`config.mk`:
```
export PLATFORM = asap7
export DESIGN_NAME = cpu_boot_ctrl
export DESIGN_NICKNAME = d
export VERILOG_FILES = /design/src/rtl/cpu_boot_ctrl.sv
export SDC_FILE = /design/constraint.sdc
export NUM_CORES = 1
export LEC_CHECK = 0
export ABC_AREA = 1
export CAP_MARGIN = 20
export CORE_ASPECT_RATIO = 0.8
export CORE_MARGIN = 1.5
export CORE_UTILIZATION = 35
export CORNER = WC
export CTS_BUF_LIST = BUFx8_ASAP7_75t_R
export DETAILED_ROUTE_END_ITERATION = 7
export DONT_BUFFER_PORTS = 1
export HOLD_SLACK_MARGIN = 8.0
export PLACE_DENSITY = 0.47
export SETUP_SLACK_MARGIN = 2.0
export SLEW_MARGIN = 40
export SYNTH_ARGS = -nofsm -noshare
export SYNTH_HDL_FRONTEND = slang
export SYNTH_SLANG_ARGS = --single-unit
```
`constraint.sdc`:
```
# times in ps, capacitances in fF
create_clock -name clk_i -period 1245 [get_ports clk_i]
set_clock_uncertainty 5 [all_clocks]
set_input_delay 311.25 -clock clk_i [delete_from_list [all_inputs] [get_ports clk_i]]
set_output_delay 311.25 -clock clk_i [all_outputs]
set_load 3 [all_outputs]
```
`src/rtl/cpu_boot_ctrl.sv`:
```
// Boot/run sequencer: streams a program into instruction memory, holds the core in reset,
// then runs it until ebreak. Optional watchdog enabled by defining BOOT_CTRL_WATCHDOG_EN.
module cpu_boot_ctrl #(
  parameter int unsigned ADDR_WIDTH = 12,
  parameter int unsigned DATA_WIDTH = 32,
  parameter int unsigned RST_HOLD   = 4,
  parameter logic [31:0] WDT_LIMIT  = 32'd1000000
) (
  input  logic                  clk_i,
  input  logic                  rstn_i,
  input  logic                  start_i,
  input  logic                  ld_valid_i,
  input  logic [DATA_WIDTH-1:0] ld_data_i,
  input  logic                  ld_last_i,
  output logic                  ld_ready_o,
  output logic                  insn_mem_wen_o,
  output logic [ADDR_WIDTH-1:0] insn_mem_waddr_o,
  output logic [DATA_WIDTH-1:0] insn_o,
  output logic                  core_rstn_o,
  input  logic                  ebreak_i,
  output logic                  busy_o,
  output logic                  halted_o,
  output logic                  overflow_o,
  output logic                  timeout_o,
  output logic [31:0]           run_cycles_o,
  output logic [ADDR_WIDTH:0]   words_o
);

  typedef enum logic [2:0] {S_IDLE, S_LOAD, S_HOLD, S_RUN, S_HALT} state_t;

  state_t                state_q, state_d;
  logic [ADDR_WIDTH-1:0] addr_q, addr_d;
  logic [7:0]            hold_q, hold_d;
  logic [ADDR_WIDTH:0]   words_d;
  logic [31:0]           run_d, run_inc;
  logic [ADDR_WIDTH-1:0] waddr_d;
  logic [DATA_WIDTH-1:0] insn_d;
  logic                  wen_d, ovf_d, hs;
`ifdef BOOT_CTRL_WATCHDOG_EN
  logic                  tmo_d;
`endif

  assign hs      = ld_valid_i && ld_ready_o;
  assign run_inc = (run_cycles_o == '1) ? run_cycles_o : run_cycles_o + 32'd1;

  always_comb begin
    state_d = state_q;
    addr_d  = addr_q;
    hold_d  = '0;
    words_d = words_o;
    run_d   = run_cycles_o;
    ovf_d   = overflow_o;
    wen_d   = 1'b0;
    waddr_d = insn_mem_waddr_o;
    insn_d  = insn_o;
`ifdef BOOT_CTRL_WATCHDOG_EN
    tmo_d   = timeout_o;
`endif
    unique case (state_q)
      S_IDLE, S_HALT: begin
        if (start_i) begin
          state_d = S_LOAD;
          addr_d  = '0;
          words_d = '0;
          run_d   = '0;
          ovf_d   = 1'b0;
`ifdef BOOT_CTRL_WATCHDOG_EN
          tmo_d   = 1'b0;
`endif
        end
      end
      S_LOAD: begin
        if (hs) begin
          wen_d   = 1'b1;
          waddr_d = addr_q;
          insn_d  = ld_data_i;
          words_d = words_o + 1'b1;
          // Address saturates at the top word; reaching it without last ends the load.
          if (addr_q != '1) addr_d = addr_q + 1'b1;
          if (ld_last_i) begin
            state_d = S_HOLD;
          end else if (addr_q == '1) begin
            ovf_d   = 1'b1;
            state_d = S_HOLD;
          end
        end
      end
      S_HOLD: begin
        if (hold_q == 8'(RST_HOLD - 1)) state_d = S_RUN;
        else                            hold_d  = hold_q + 8'd1;
      end
      S_RUN: begin
        run_d = run_inc;
        if (ebreak_i) begin
          state_d = S_HALT;
        end
`ifdef BOOT_CTRL_WATCHDOG_EN
        else if (run_inc == WDT_LIMIT) begin
          tmo_d   = 1'b1;
          state_d = S_HALT;
        end
`endif
      end
      default: state_d = S_IDLE;
    endcase
  end

  always_ff @(posedge clk_i or negedge rstn_i) begin
    if (!rstn_i) begin
      state_q          <= S_IDLE;
      addr_q           <= '0;
      hold_q           <= '0;
      words_o          <= '0;
      run_cycles_o     <= '0;
      overflow_o       <= 1'b0;
      insn_mem_wen_o   <= 1'b0;
      insn_mem_waddr_o <= '0;
      insn_o           <= '0;
      ld_ready_o       <= 1'b0;
      core_rstn_o      <= 1'b0;
      busy_o           <= 1'b0;
      halted_o         <= 1'b0;
    end else begin
      state_q          <= state_d;
      addr_q           <= addr_d;
      hold_q           <= hold_d;
      words_o          <= words_d;
      run_cycles_o     <= run_d;
      overflow_o       <= ovf_d;
      insn_mem_wen_o   <= wen_d;
      insn_mem_waddr_o <= waddr_d;
      insn_o           <= insn_d;
      ld_ready_o       <= (state_d == S_LOAD);
      core_rstn_o      <= (state_d == S_RUN);
      busy_o           <= (state_d == S_LOAD) || (state_d == S_HOLD) || (state_d == S_RUN);
      halted_o         <= (state_d == S_HALT);
    end
  end

`ifdef BOOT_CTRL_WATCHDOG_EN
  always_ff @(posedge clk_i or negedge rstn_i) begin
    if (!rstn_i) timeout_o <= 1'b0;
    else         timeout_o <= tmo_d;
  end
`else
  // Constant 0; the reference keeps WDT_LIMIT in use when the watchdog is compiled out.
  assign timeout_o = 1'b0 & (WDT_LIMIT != 32'd0);
`endif

endmodule

```
After elaboration in Yosys (flattened, before gate mapping) --
Index checks and enable logic that the tools add are counted.
Storage, ports and cells: word-level logic and storage cells 73, input bits 38, flip-flop bits (word level) 118, output and inout port bits 96
Cells by class: multiplexer cells 26, $add $sub $neg 4, reductions and logical operators 12, equality and inequality tests 18
Operator list (count):
- $mux 32 | 2
- $pmux 32 s2 | 1
- $mux 12 | 3
- $add 32x1->32 const B | 1
- $eq 32x32->1 const B | 1
- $mux 13 | 2
- $pmux 13 s2 | 1
- $pmux 12 s2 | 1
- $mux 3 | 6
- $mux 8 | 2
- $add 13x1->13 const B | 1
- $add 12x1->12 const B | 1
- $eq 12x12->1 const B | 1
- $eq 3x2->1 const B | 4
- $ne 12x12->1 const B | 1
- $ne 2x2->1 const B | 6
- $pmux 3 s4 | 1
- $add 8x1->8 const B | 1
- $eq 8x2->1 const B | 1
- $eq 3x1->1 const B | 2
- $eq 3x3->1 const B | 2
- $mux 1 | 6
- $reduce_and 3->1 | 2
- $reduce_and 5->1 | 1
- 8 further kinds | 10

Logic depth before layout (Yosys ltp) --
Gate-level depths: netlist (run 1).
word-level depth 8, depth in mapped cells 10, depth with buffers taken out 9

Least setup slack after synthesis (run 1) --
No wires, ideal clock.
kind input port to flip-flop, start in start_i, end reg addr_q[1], required time 1205.8 ps, path buffers 1, stages 5, setup time 34.2 ps, slack 664.9 ps, arrival 540.9 ps, path through NAND2x1 > INVx1 > AOI21x1 > BUFx3 > OA21x2
Between the ends: longest elaborated chain between the ends 2
RTL lines:
- start: declaration | RTL line 11 | input logic start_i,
- $ne 2x2->1 (no source line)
- $reduce_and 4->1 (no source line)
- end signal: assignment | RTL line 125 | addr_q <= addr_d;
- end: declaration | RTL line 32 | logic [ADDR_WIDTH-1:0] addr_q, addr_d;
Every way passes these cells. A chain may end at the register's enable or synchronous reset.

Final worst setup path (run 1) --
start in ld_valid_i, end reg insn_o[5]
Between the ends: longest elaborated chain between the ends 2
RTL lines:
- start: declaration | RTL line 12 | input logic ld_valid_i,
- $logic_and 1x1->1 | RTL line 43 | assign hs = ld_valid_i && ld_ready_o;
- $reduce_and 2->1 (no source line)
- end signal: assignment | RTL line 132 | insn_o <= insn_d;
- end: declaration | RTL line 18 | output logic [DATA_WIDTH-1:0] insn_o,
Every way passes these cells.

==> impl_metrics.env, run 1 <==
export IMPL_run_status="complete, no violations"
export IMPL_drive_above_1_share_pct=13.7
export IMPL_cp_end_kind="flip-flop"
export IMPL_netlist_top_cells_area="DFFASRHQNx1 46%, NAND2x1 11%, NOR2x1 9.8%"
export IMPL_drt_iter0_markers=195
export IMPL_antenna_cells=0
export IMPL_ys_dominant_reg_cell="DFFASRHQNx1"
export IMPL_relSlewSlack_pct=40.4
export IMPL_synthDistinctLibCells=32
export IMPL_gp_congestion=0.556
export IMPL_path_class="primary input to flip-flop"
export IMPL_fp_dieW_um=21.6
export IMPL_cts_root_buf="BUFx8"
export IMPL_multi_input_area_um2=43.8
export IMPL_seqCellArea_um2=44.4
export IMPL_grt_pass1_vias=5788
export IMPL_cts_sinks=117
export IMPL_p_per_area_nw_per_um2=2760
export IMPL_avgSynthCellArea_um2=0.131
export IMPL_grt_usage_pct=6.61
export IMPL_drv_slew=0
export IMPL_fin_crit_sh_pct=51.3
export IMPL_hold_path_class="flip-flop to flip-flop"
export IMPL_gr_total_overflow=0
export IMPL_n_fill_cell=1394
export IMPL_grt_max_degree=118
export IMPL_reg2reg_from="state_q[0]"
export IMPL_tightest_slew_ps=191
export IMPL_detail_route_wl_per_cell_um=2.12
export IMPL_die_y_um=17.9
export IMPL_path_clk_slew_ps=19
export IMPL_async_flop_share_pct=100
export IMPL_synth_commonest_cells="125 x INVx1, 122 x NAND2x1, 117 x DFFASRHQNx1"
export IMPL_core_area_um2=270
export IMPL_post_cts_resized=0
export IMPL_rows=54
export IMPL_dieArea_um2=385
export IMPL_first_pass_iters=3
export IMPL_hpwlAfterDp_mm=1.53
export IMPL_setup_viol=0
export IMPL_cts_path_max_buffers=2
export IMPL_nets=899
export IMPL_synth_seq_cells=117
export IMPL_syn_inst=736
export IMPL_startpoint="ld_valid_i"
export IMPL_synth_top_area_share_pct=45.9
export IMPL_rsz0062_at_grt="no"
export IMPL_leakagePower_nw=1050
export IMPL_start_util_pct=35.8
export IMPL_startpoint_type="primary input"
export IMPL_finalWirelength_mm=2.08
export IMPL_cts_tree="built"
export IMPL_maxCapViolCount=0
export IMPL_synth_area_um2=96.6
export IMPL_clk_latency_ps=89
export IMPL_setup_tns_ps=0
export IMPL_ys_warn_count=1
export IMPL_layout_min_cycle_time_ps=639
export IMPL_hold_start="addr_q[11]"
export IMPL_yosys_area_top_type="DFFASRHQNx1"
export IMPL_ios=134
export IMPL_ir_drop_uv=785
export IMPL_portBuffers=0
export IMPL_critPathRequiredTime_ps=1293
export IMPL_htree_levels=4
export IMPL_dr_total_vias=6325
export IMPL_cts_buffers=17
export IMPL_ant_nets=0
export IMPL_crit_arrival_ps=687
export IMPL_utilization_pct=40.4
export IMPL_final_hold_violation_count=0
export IMPL_clock_fmax_mhz=1570
export IMPL_synth_seq_area_share_pct=45.9
export IMPL_cp_max_fo=36
export IMPL_cts_hold_buf=0
export IMPL_cts_setup_buffers=0
export IMPL_synth_most_common_cell="INVx1"
export IMPL_vias_per_cell=6.46
export IMPL_post_route_drc_count=0
export IMPL_area_growth_pct=13.1
export IMPL_grt_pass1_wl_mm=3.22
[registers in the layout, indices dropped and copies added (netlist names), 2 cells and up]
name,count
insn_o,32
run_cycles_o,32
words_o,13
addr_q,12
insn_mem_waddr_o,12
hold_q,8
state_q,2
[critical path, stage by stage]
cell and delay, ps:
NAND2x1 30, NOR2x1 51, BUFx3 57, BUFx3 41
BUFx6f 41, BUFx16f 46, BUFx16f 43, NOR2x1 20
AO21x1 28
[layer usage]
metal	vias up	track usage, %	wire length (µm)
M2	3562	15.9	889
M5	2	2.26	98
M1	2379	-	-
M6	0	0	0
M3	286	11.3	885
M4	96	3.42	203
M7	-	0	0
[report_power, final]
| group | switching [mW] | internal [mW] |
|---|---|---|
| logic | 0.0741 | 0.0398 |
| registers | 0.0145 | 0.0919 |
| clock network | 0.0325 | 0.0475 |
| total | 0.121 | 0.179 |
[cells by family after synthesis]
family / after synthesis / share of synthesized area (%)
buf+inv: 161 / 8.58
xor+xnor: 3 / 0.498
flops: 117 / 45.9
compound gates: 130 / 13.4
other cells: 2 / 0.0906
simple gates: 323 / 31.5
[cells in the final DEF (no fill, tap or decap), types with 9 or more instances in the layout]
cell type    synthesis  final
AND2x2              18     18
OR3x1                9      9
NAND2x1            122    122
NOR2x1             108    108
TIEHIx1              1    117
OAI21x1             25     25
INVx1              125    127
AND3x1              23     23
AOI21x1             14     14
BUFx8                0     22
OA21x2              14     14
NAND2x2             15     15
INVx2               11     15
AO21x1              69     69
NAND3x1              9      9
DFFASRHQNx1        117    117
[worst paths after layout]
check,to,slack (ps),depth (start not counted)
hold / removal,addr_q[11],79,1
setup reg to reg,insn_o[5],617,10
min in group asynchronous,hold_q[5],185,0
max in group asynchronous,run_cycles_o[24],927,1
hold reg to reg,addr_q[11],79,1
setup / recovery,insn_o[5],606,9
[cell type report]
| type | count | share of cell area [%] |
|---|---|---|
| clock inverter | 7 | 0.361 |
| tie | 118 | 4.73 |
| multi-input combinational | 456 | 40.2 |
| tap | 108 | 2.88 |
| inverter | 136 | 5.61 |
| timing repair buffer | 15 | 2.12 |
| sequential | 117 | 40.6 |
| clock buffer | 22 | 3.53 |
[through the flow]
step	hold WS (ps)	area [µm²]	total power [mW]	instances	worst slack, ps
after global placement	76.7	103	0.216	938	464
after detailed placement	78.6	103	0.219	943	522
after floorplan	74.1	102	0.207	852	665
after CTS	78.9	108	0.299	972	618
after global routing	80.5	109	0.315	979	593
final	78.8	109	0.302	979	606
(Power assumes the default switching activity.)
==> inputs of run 2 (changes only) <==
==> constraint.sdc (replaced) <==
# times in ps, capacitances in fF
create_clock -name clk_i -period 625 [get_ports clk_i]
set_clock_uncertainty 5 [all_clocks]
set_input_delay 156.25 -clock clk_i [delete_from_list [all_inputs] [get_ports clk_i]]
set_output_delay 156.25 -clock clk_i [all_outputs]
set_load 3 [all_outputs]
==> impl_metrics.env, run 2 (same netlist as run 1, synthesis figures left out) <==
export IMPL_clock_fmax_mhz=1900
export IMPL_cts_setup_buffers=0
export IMPL_reg2reg_from="run_cycles_o[0]"
export IMPL_seqCellArea_um2=44.4
export IMPL_numPlacedInstances=943
export IMPL_drt_iter0_markers=138
export IMPL_ir_drop_uv=1580
export IMPL_fin_crit_sh_pct=84.3
export IMPL_cp_slowest_stage_delay_ps=112
export IMPL_ant_nets=0
export IMPL_portBuffers=0
export IMPL_instances_no_fill=974
export IMPL_relSlewSlack_pct=-12.4
export IMPL_setup_slack_ps=97.8
export IMPL_grt_pass1_wl_mm=3.23
export IMPL_antenna_cells=0
export IMPL_critPathRequiredTime_ps=700
export IMPL_path_cells="NOR2x2 -> NAND2x2 -> NOR2x2 -> NAND2x2 -> NOR2x2 -> NAND2x2 -> AOI21x1 -> BUFx5 -> NAND2x1 -> NAND2x1"
export IMPL_cts_tree="built"
export IMPL_dr_total_vias=6260
export IMPL_die_y_um=17.9
export IMPL_drv_slew=33
export IMPL_startpoint_type="flip-flop"
export IMPL_run_status="complete, but fails checks"
export IMPL_reg2reg_depth=10
export IMPL_p_per_area_nw_per_um2=5530
export IMPL_post_route_drc_count=0
export IMPL_m2_length_um=880
export IMPL_cts_sinks=117
export IMPL_grt_pass1_vias=5967
export IMPL_cp_end_kind="flip-flop"
export IMPL_cts_hold_buf=0
export IMPL_top_regs="insn_o (32), run_cycles_o (32), words_o (13)"
export IMPL_dieArea_um2=385
export IMPL_maxCapViolCount=0
export IMPL_multi_input_area_um2=43.8
export IMPL_fp_dieW_um=21.6
export IMPL_cp_max_fo=32
export IMPL_drive_above_1_share_pct=13.4
export IMPL_detail_route_wl_per_cell_um=2.14
export IMPL_rows=54
export IMPL_setup_viol=0
export IMPL_place_ws_ps=103
export IMPL_slowest_stage="DFFASRHQNx1"
export IMPL_grt_usage_pct=6.60
export IMPL_nets=892
export IMPL_core_area_um2=270
export IMPL_fin_hold_ws_ps=33.4
export IMPL_n_fill_cell=1421
export IMPL_ios=134
export IMPL_htree_levels=4
export IMPL_area_growth_pct=11.8
export IMPL_grt_max_degree=118
export IMPL_final_hold_violation_count=0
export IMPL_gr_total_overflow=0
export IMPL_m4WireLength_um=207
export IMPL_finalWirelength_mm=2.08
export IMPL_leakagePower_nw=1000
export IMPL_post_cts_resized=0
export IMPL_path_clk_slew_ps=21
export IMPL_setup_tns_ps=0
export IMPL_layout_common_cells="125 x INVx1, 122 x NAND2x1, 117 x DFFASRHQNx1, 117 x TIEHIx1, 108 x NOR2x1"
export IMPL_finalPower_mw=0.598
export IMPL_path_class="flip-flop to flip-flop"
export IMPL_rsz0062_at_grt="no"
export IMPL_tightest_slew_ps=360
export IMPL_start_util_pct=35.8
export IMPL_hold_path_class="primary input to async pin"
export IMPL_violations="max-slew violations"
export IMPL_crit_arrival_ps=602
export IMPL_gp_congestion=0.549
export IMPL_cts_root_buf="BUFx8"
export IMPL_r2r_setup_slack_ps=98
export IMPL_worst_r2r_endpoint="run_cycles_o[17]"
export IMPL_clk_latency_ps=90
export IMPL_final_common_cell="INVx1"
export IMPL_first_pass_iters=2
export IMPL_cts_path_max_buffers=2
export IMPL_cts_buffers=17
export IMPL_layout_min_cycle_time_ps=527
export IMPL_wl_m3_um=911
export IMPL_hpwlAfterDp_mm=1.53
export IMPL_vias_per_cell=6.43
## run 2: per-stage QoR
step / utilization (%) / instance area (µm²)
after floorplan: - / 102
after global placement: 38.3 / 103
after detailed placement: 38.3 / 103
after CTS: 40.0 / 108
after global routing: 40.0 / 108
final: 40.0 / 108
## run 2: layout make-up
type	instances	area share, %
Sequential cell	117	41.1
Multi-Input combinational cell	456	40.6
Clock inverter	8	0.540
Inverter	136	5.67
Tie cell	118	4.78
Clock buffer	23	3.73
Timing Repair Buffer	8	0.702
Tap cell	108	2.92
## run 2: routing by layer
metal	vias to the layer above	GRT usage, %	part of all wire [%]
M1	2367	-	-
M3	318	12.0	44
M2	3482	15.4	42
M7	-	0	0
M5	0	2.04	3.9
M6	0	0	0
M4	93	3.25	9.9
## run 2: how the worst max path moves through the flow
stage,startpoint,endpoint,slack [ps],cells after the start
floorplan,addr_q[1],addr_q[1],167,7
global placement,run_cycles_o[20],run_cycles_o[1],107,9
detailed placement,run_cycles_o[20],run_cycles_o[22],103,10
CTS,run_cycles_o[0],run_cycles_o[17],100,10
global route,run_cycles_o[0],run_cycles_o[16],71,10
finish,run_cycles_o[0],run_cycles_o[17],98,10
## run 2: critical path: cells and delay by family (launching register included)
kind | cells | cell delay (ps)
DFF | 1 | 112
AOI/OAI and AO/OA | 1 | 17
and+or+nand+nor | 8 | 280
buffers and inverters | 1 | 86
## run 2: report_power, final
part | leakage [nW] | switching, mW | internal, mW | total, mW
clock network | 84.4 | 0.0687 | 0.101 | 0.169
logic | 681 | 0.144 | 0.0710 | 0.215
registers | 235 | 0.0294 | 0.183 | 0.213
total | 1000 | 0.242 | 0.355 | 0.598
==> inputs of run 3 (changes only) <==
--- a/config.mk
+++ b/config.mk
@@ -5,7 +5,7 @@
 export SDC_FILE = /design/constraint.sdc
 export NUM_CORES = 1
 export LEC_CHECK = 0
-export ABC_AREA = 1
+export ABC_AREA = 0
 export CAP_MARGIN = 20
 export CORE_ASPECT_RATIO = 0.8
 export CORE_MARGIN = 1.5
==> constraint.sdc (replaced) <==
# times in ps, capacitances in fF
create_clock -name clk_i -period 530 [get_ports clk_i]
set_clock_uncertainty 5 [all_clocks]
set_input_delay 132.5 -clock clk_i [delete_from_list [all_inputs] [get_ports clk_i]]
set_output_delay 132.5 -clock clk_i [all_outputs]
set_load 3 [all_outputs]
==> impl_metrics.env, run 3 <==
export IMPL_run_status="complete, no violations"
export IMPL_layout_common_cells="117 x DFFASRHQNx1, 117 x TIEHIx1, 106 x INVx1, 78 x BUFx2, 61 x AO21x1"
export IMPL_cp_end_kind="flip-flop"
export IMPL_path_class="flip-flop to flip-flop"
export IMPL_r2r_setup_slack_ps=15
export IMPL_post_route_drc_count=0
export IMPL_rsz0062_at_grt="no"
export IMPL_die_y_um=16.9
export IMPL_synth_seq_area_share_pct=52.4
export IMPL_hpwlAfterDp_mm=1.38
export IMPL_synth_top_area_share_pct=52.4
export IMPL_top_regs="insn_o (32), run_cycles_o (32), words_o (13)"
export IMPL_maxCapViolCount=0
export IMPL_startpoint_type="flip-flop"
export IMPL_crit_buf_inv=1
export IMPL_drt_iter0_markers=180
export IMPL_gp_congestion=0.582
export IMPL_gr_total_overflow=0
export IMPL_crit_family="simple AND/OR/NAND/NOR gates"
export IMPL_hold_path_class="primary input to async pin"
export IMPL_cp_max_fo=19
export IMPL_start_util_pct=35.5
export IMPL_setup_tns_ps=0
export IMPL_drive_above_1_share_pct=28.1
export IMPL_wl_m3_um=850
export IMPL_async_flop_share_pct=100
export IMPL_syn_inst=597
export IMPL_relSlewSlack_pct=44.0
export IMPL_avgSynthCellArea_um2=0.142
export IMPL_dr_total_vias=5988
export IMPL_detail_route_wl_per_cell_um=2.27
export IMPL_startpoint="run_cycles_o[2]"
export IMPL_cts_tree="built"
export IMPL_cp_slowest_stage_delay_ps=98
export IMPL_finalPower_mw=0.737
export IMPL_fin_crit_sh_pct=97.1
export IMPL_ys_warn_count=1
export IMPL_highest_layer="M5"
export IMPL_leakagePower_nw=1030
export IMPL_setup_viol=0
export IMPL_grt_pass1_wl_mm=2.95
export IMPL_grt_pass1_vias=5342
export IMPL_reg2reg_from="run_cycles_o[2]"
export IMPL_ant_nets=0
export IMPL_reg2reg_depth=7
export IMPL_ios=134
export IMPL_drv_slew=0
export IMPL_grt_usage_pct=6.77
export IMPL_cts_path_max_buffers=2
export IMPL_dieArea_um2=345
export IMPL_first_pass_iters=3
export IMPL_layout_min_cycle_time_ps=515
export IMPL_core_area_um2=239
export IMPL_area_growth_pct=20.1
export IMPL_clk_latency_ps=94
export IMPL_finalWirelength_mm=2.05
export IMPL_path_cells="OR5x1 -> OR3x1 -> OR4x1 -> AOI21x1 -> BUFx6f -> AO21x1 -> OA211x2"
export IMPL_netlist_top_cells_area="DFFASRHQNx1 52%, AO21x1 6.3%, INVx1 5.5%"
export IMPL_synth_commonest_cells="117 x DFFASRHQNx1, 107 x INVx1, 61 x AO21x1"
export IMPL_htree_levels=4
export IMPL_critPathRequiredTime_ps=584
export IMPL_p_per_area_nw_per_um2=7250
export IMPL_cts_sinks=117
export IMPL_ys_dominant_reg_cell="DFFASRHQNx1"
export IMPL_clock_fmax_mhz=1940
export IMPL_synth_area_um2=84.7
export IMPL_n_fill_cell=1263
export IMPL_cts_buffers=17
export IMPL_ir_drop_uv=2260
export IMPL_cts_root_buf="BUFx8"
export IMPL_worst_r2r_endpoint="run_cycles_o[15]"
export IMPL_vias_per_cell=6.62
export IMPL_antenna_cells=0
export IMPL_path_clk_slew_ps=23
export IMPL_synth_seq_cells=117
export IMPL_portBuffers=0
export IMPL_final_hold_violation_count=0
export IMPL_synthDistinctLibCells=31
export IMPL_synth_most_common_cell="DFFASRHQNx1"
export IMPL_grt_max_degree=80
export IMPL_crit_arrival_ps=569
export IMPL_m4WireLength_um=218
export IMPL_slowest_stage="OR5x1"
export IMPL_worstSetupEndpoint="run_cycles_o[15]"
export IMPL_m2_length_um=916
export IMPL_fp_dieW_um=20.4
export IMPL_yosys_area_top_type="DFFASRHQNx1"
export IMPL_worst_path_stages=7
export IMPL_rows=51
export IMPL_post_cts_resized=0
export IMPL_nets=827
export IMPL_tightest_slew_ps=179
==> run 3: worst min-delay path by stage <==
stage                        to  depth (start not counted)  slack [ps]
2_1_floorplan        overflow_o                          1          74
3_3_place_gp         overflow_o                          1          77
3_5_place_dp         overflow_o                          1          78
4_1_cts        run_cycles_o[17]                          0           8
5_1_grt               insn_o[1]                          1          17
6_report              insn_o[1]                          1          22
==> run 3: per-layer routing <==
layer  vias to the layer above  global-route usage, %
M3                         336                   11.6
M7                           -                      0
M4                          71                   3.27
M1                        2212                      -
M2                        3369                   16.8
M6                           0                      0
M5                           0                   1.83
==> run 3: cells by family (layout without fill, tap and decap cells) <==
group,after synthesis,count (layout),share of synthesized area (%)
compound gates,130,130,15.5
other cells,2,118,0.103
xor+xnor,12,12,2.27
simple gates,201,201,21.6
flops,117,117,52.4
buf+inv,135,224,8.13
==> run 3: metrics by stage <==
stage | cells | hold slack, ps | utilization (%) | setup WS, ps | area [µm²]
2_1_floorplan | 713 | 74.0 | - | -35.4 | 89.8
3_5_place_dp | 850 | 77.9 | 40.1 | 15.8 | 95.6
4_1_cts | 886 | 8.39 | 42.0 | 11.1 | 100
5_1_grt | 904 | 17.1 | 42.6 | 3.01 | 102
6_report | 904 | 21.7 | 42.6 | 15.5 | 102
3_3_place_gp | 848 | 77.3 | 39.9 | 28.7 | 95.4
==> run 3: cell type report <==
cell class / instances / area (µm²) / area share (%)
well taps: 102 / 2.97 / 2.93
flip-flops and latches: 117 / 44.4 / 43.6
clock buffers: 18 / 3.15 / 3.10
inverters: 107 / 4.71 / 4.63
tie cells: 118 / 5.16 / 5.08
repair buffers: 85 / 6.65 / 6.54
clock inverters: 14 / 1.27 / 1.25
multi-input cells: 343 / 33.4 / 32.9
==> run 3: what timing repair did <==
| item | 4_1_cts | 5_1_grt |
|---|---|---|
| setup endpoints to repair | 0 | 4 |
| endpoints found under the hold margin | 34 | 11 |
| setup buffers | 0 | 8 |
| hold buffers | 4 | 10 |
==> run 3: power breakdown <==
group / switching (mW) / internal, mW
registers: 0.0174 / 0.226
logic: 0.186 / 0.113
clock network: 0.0924 / 0.101
total: 0.296 / 0.440
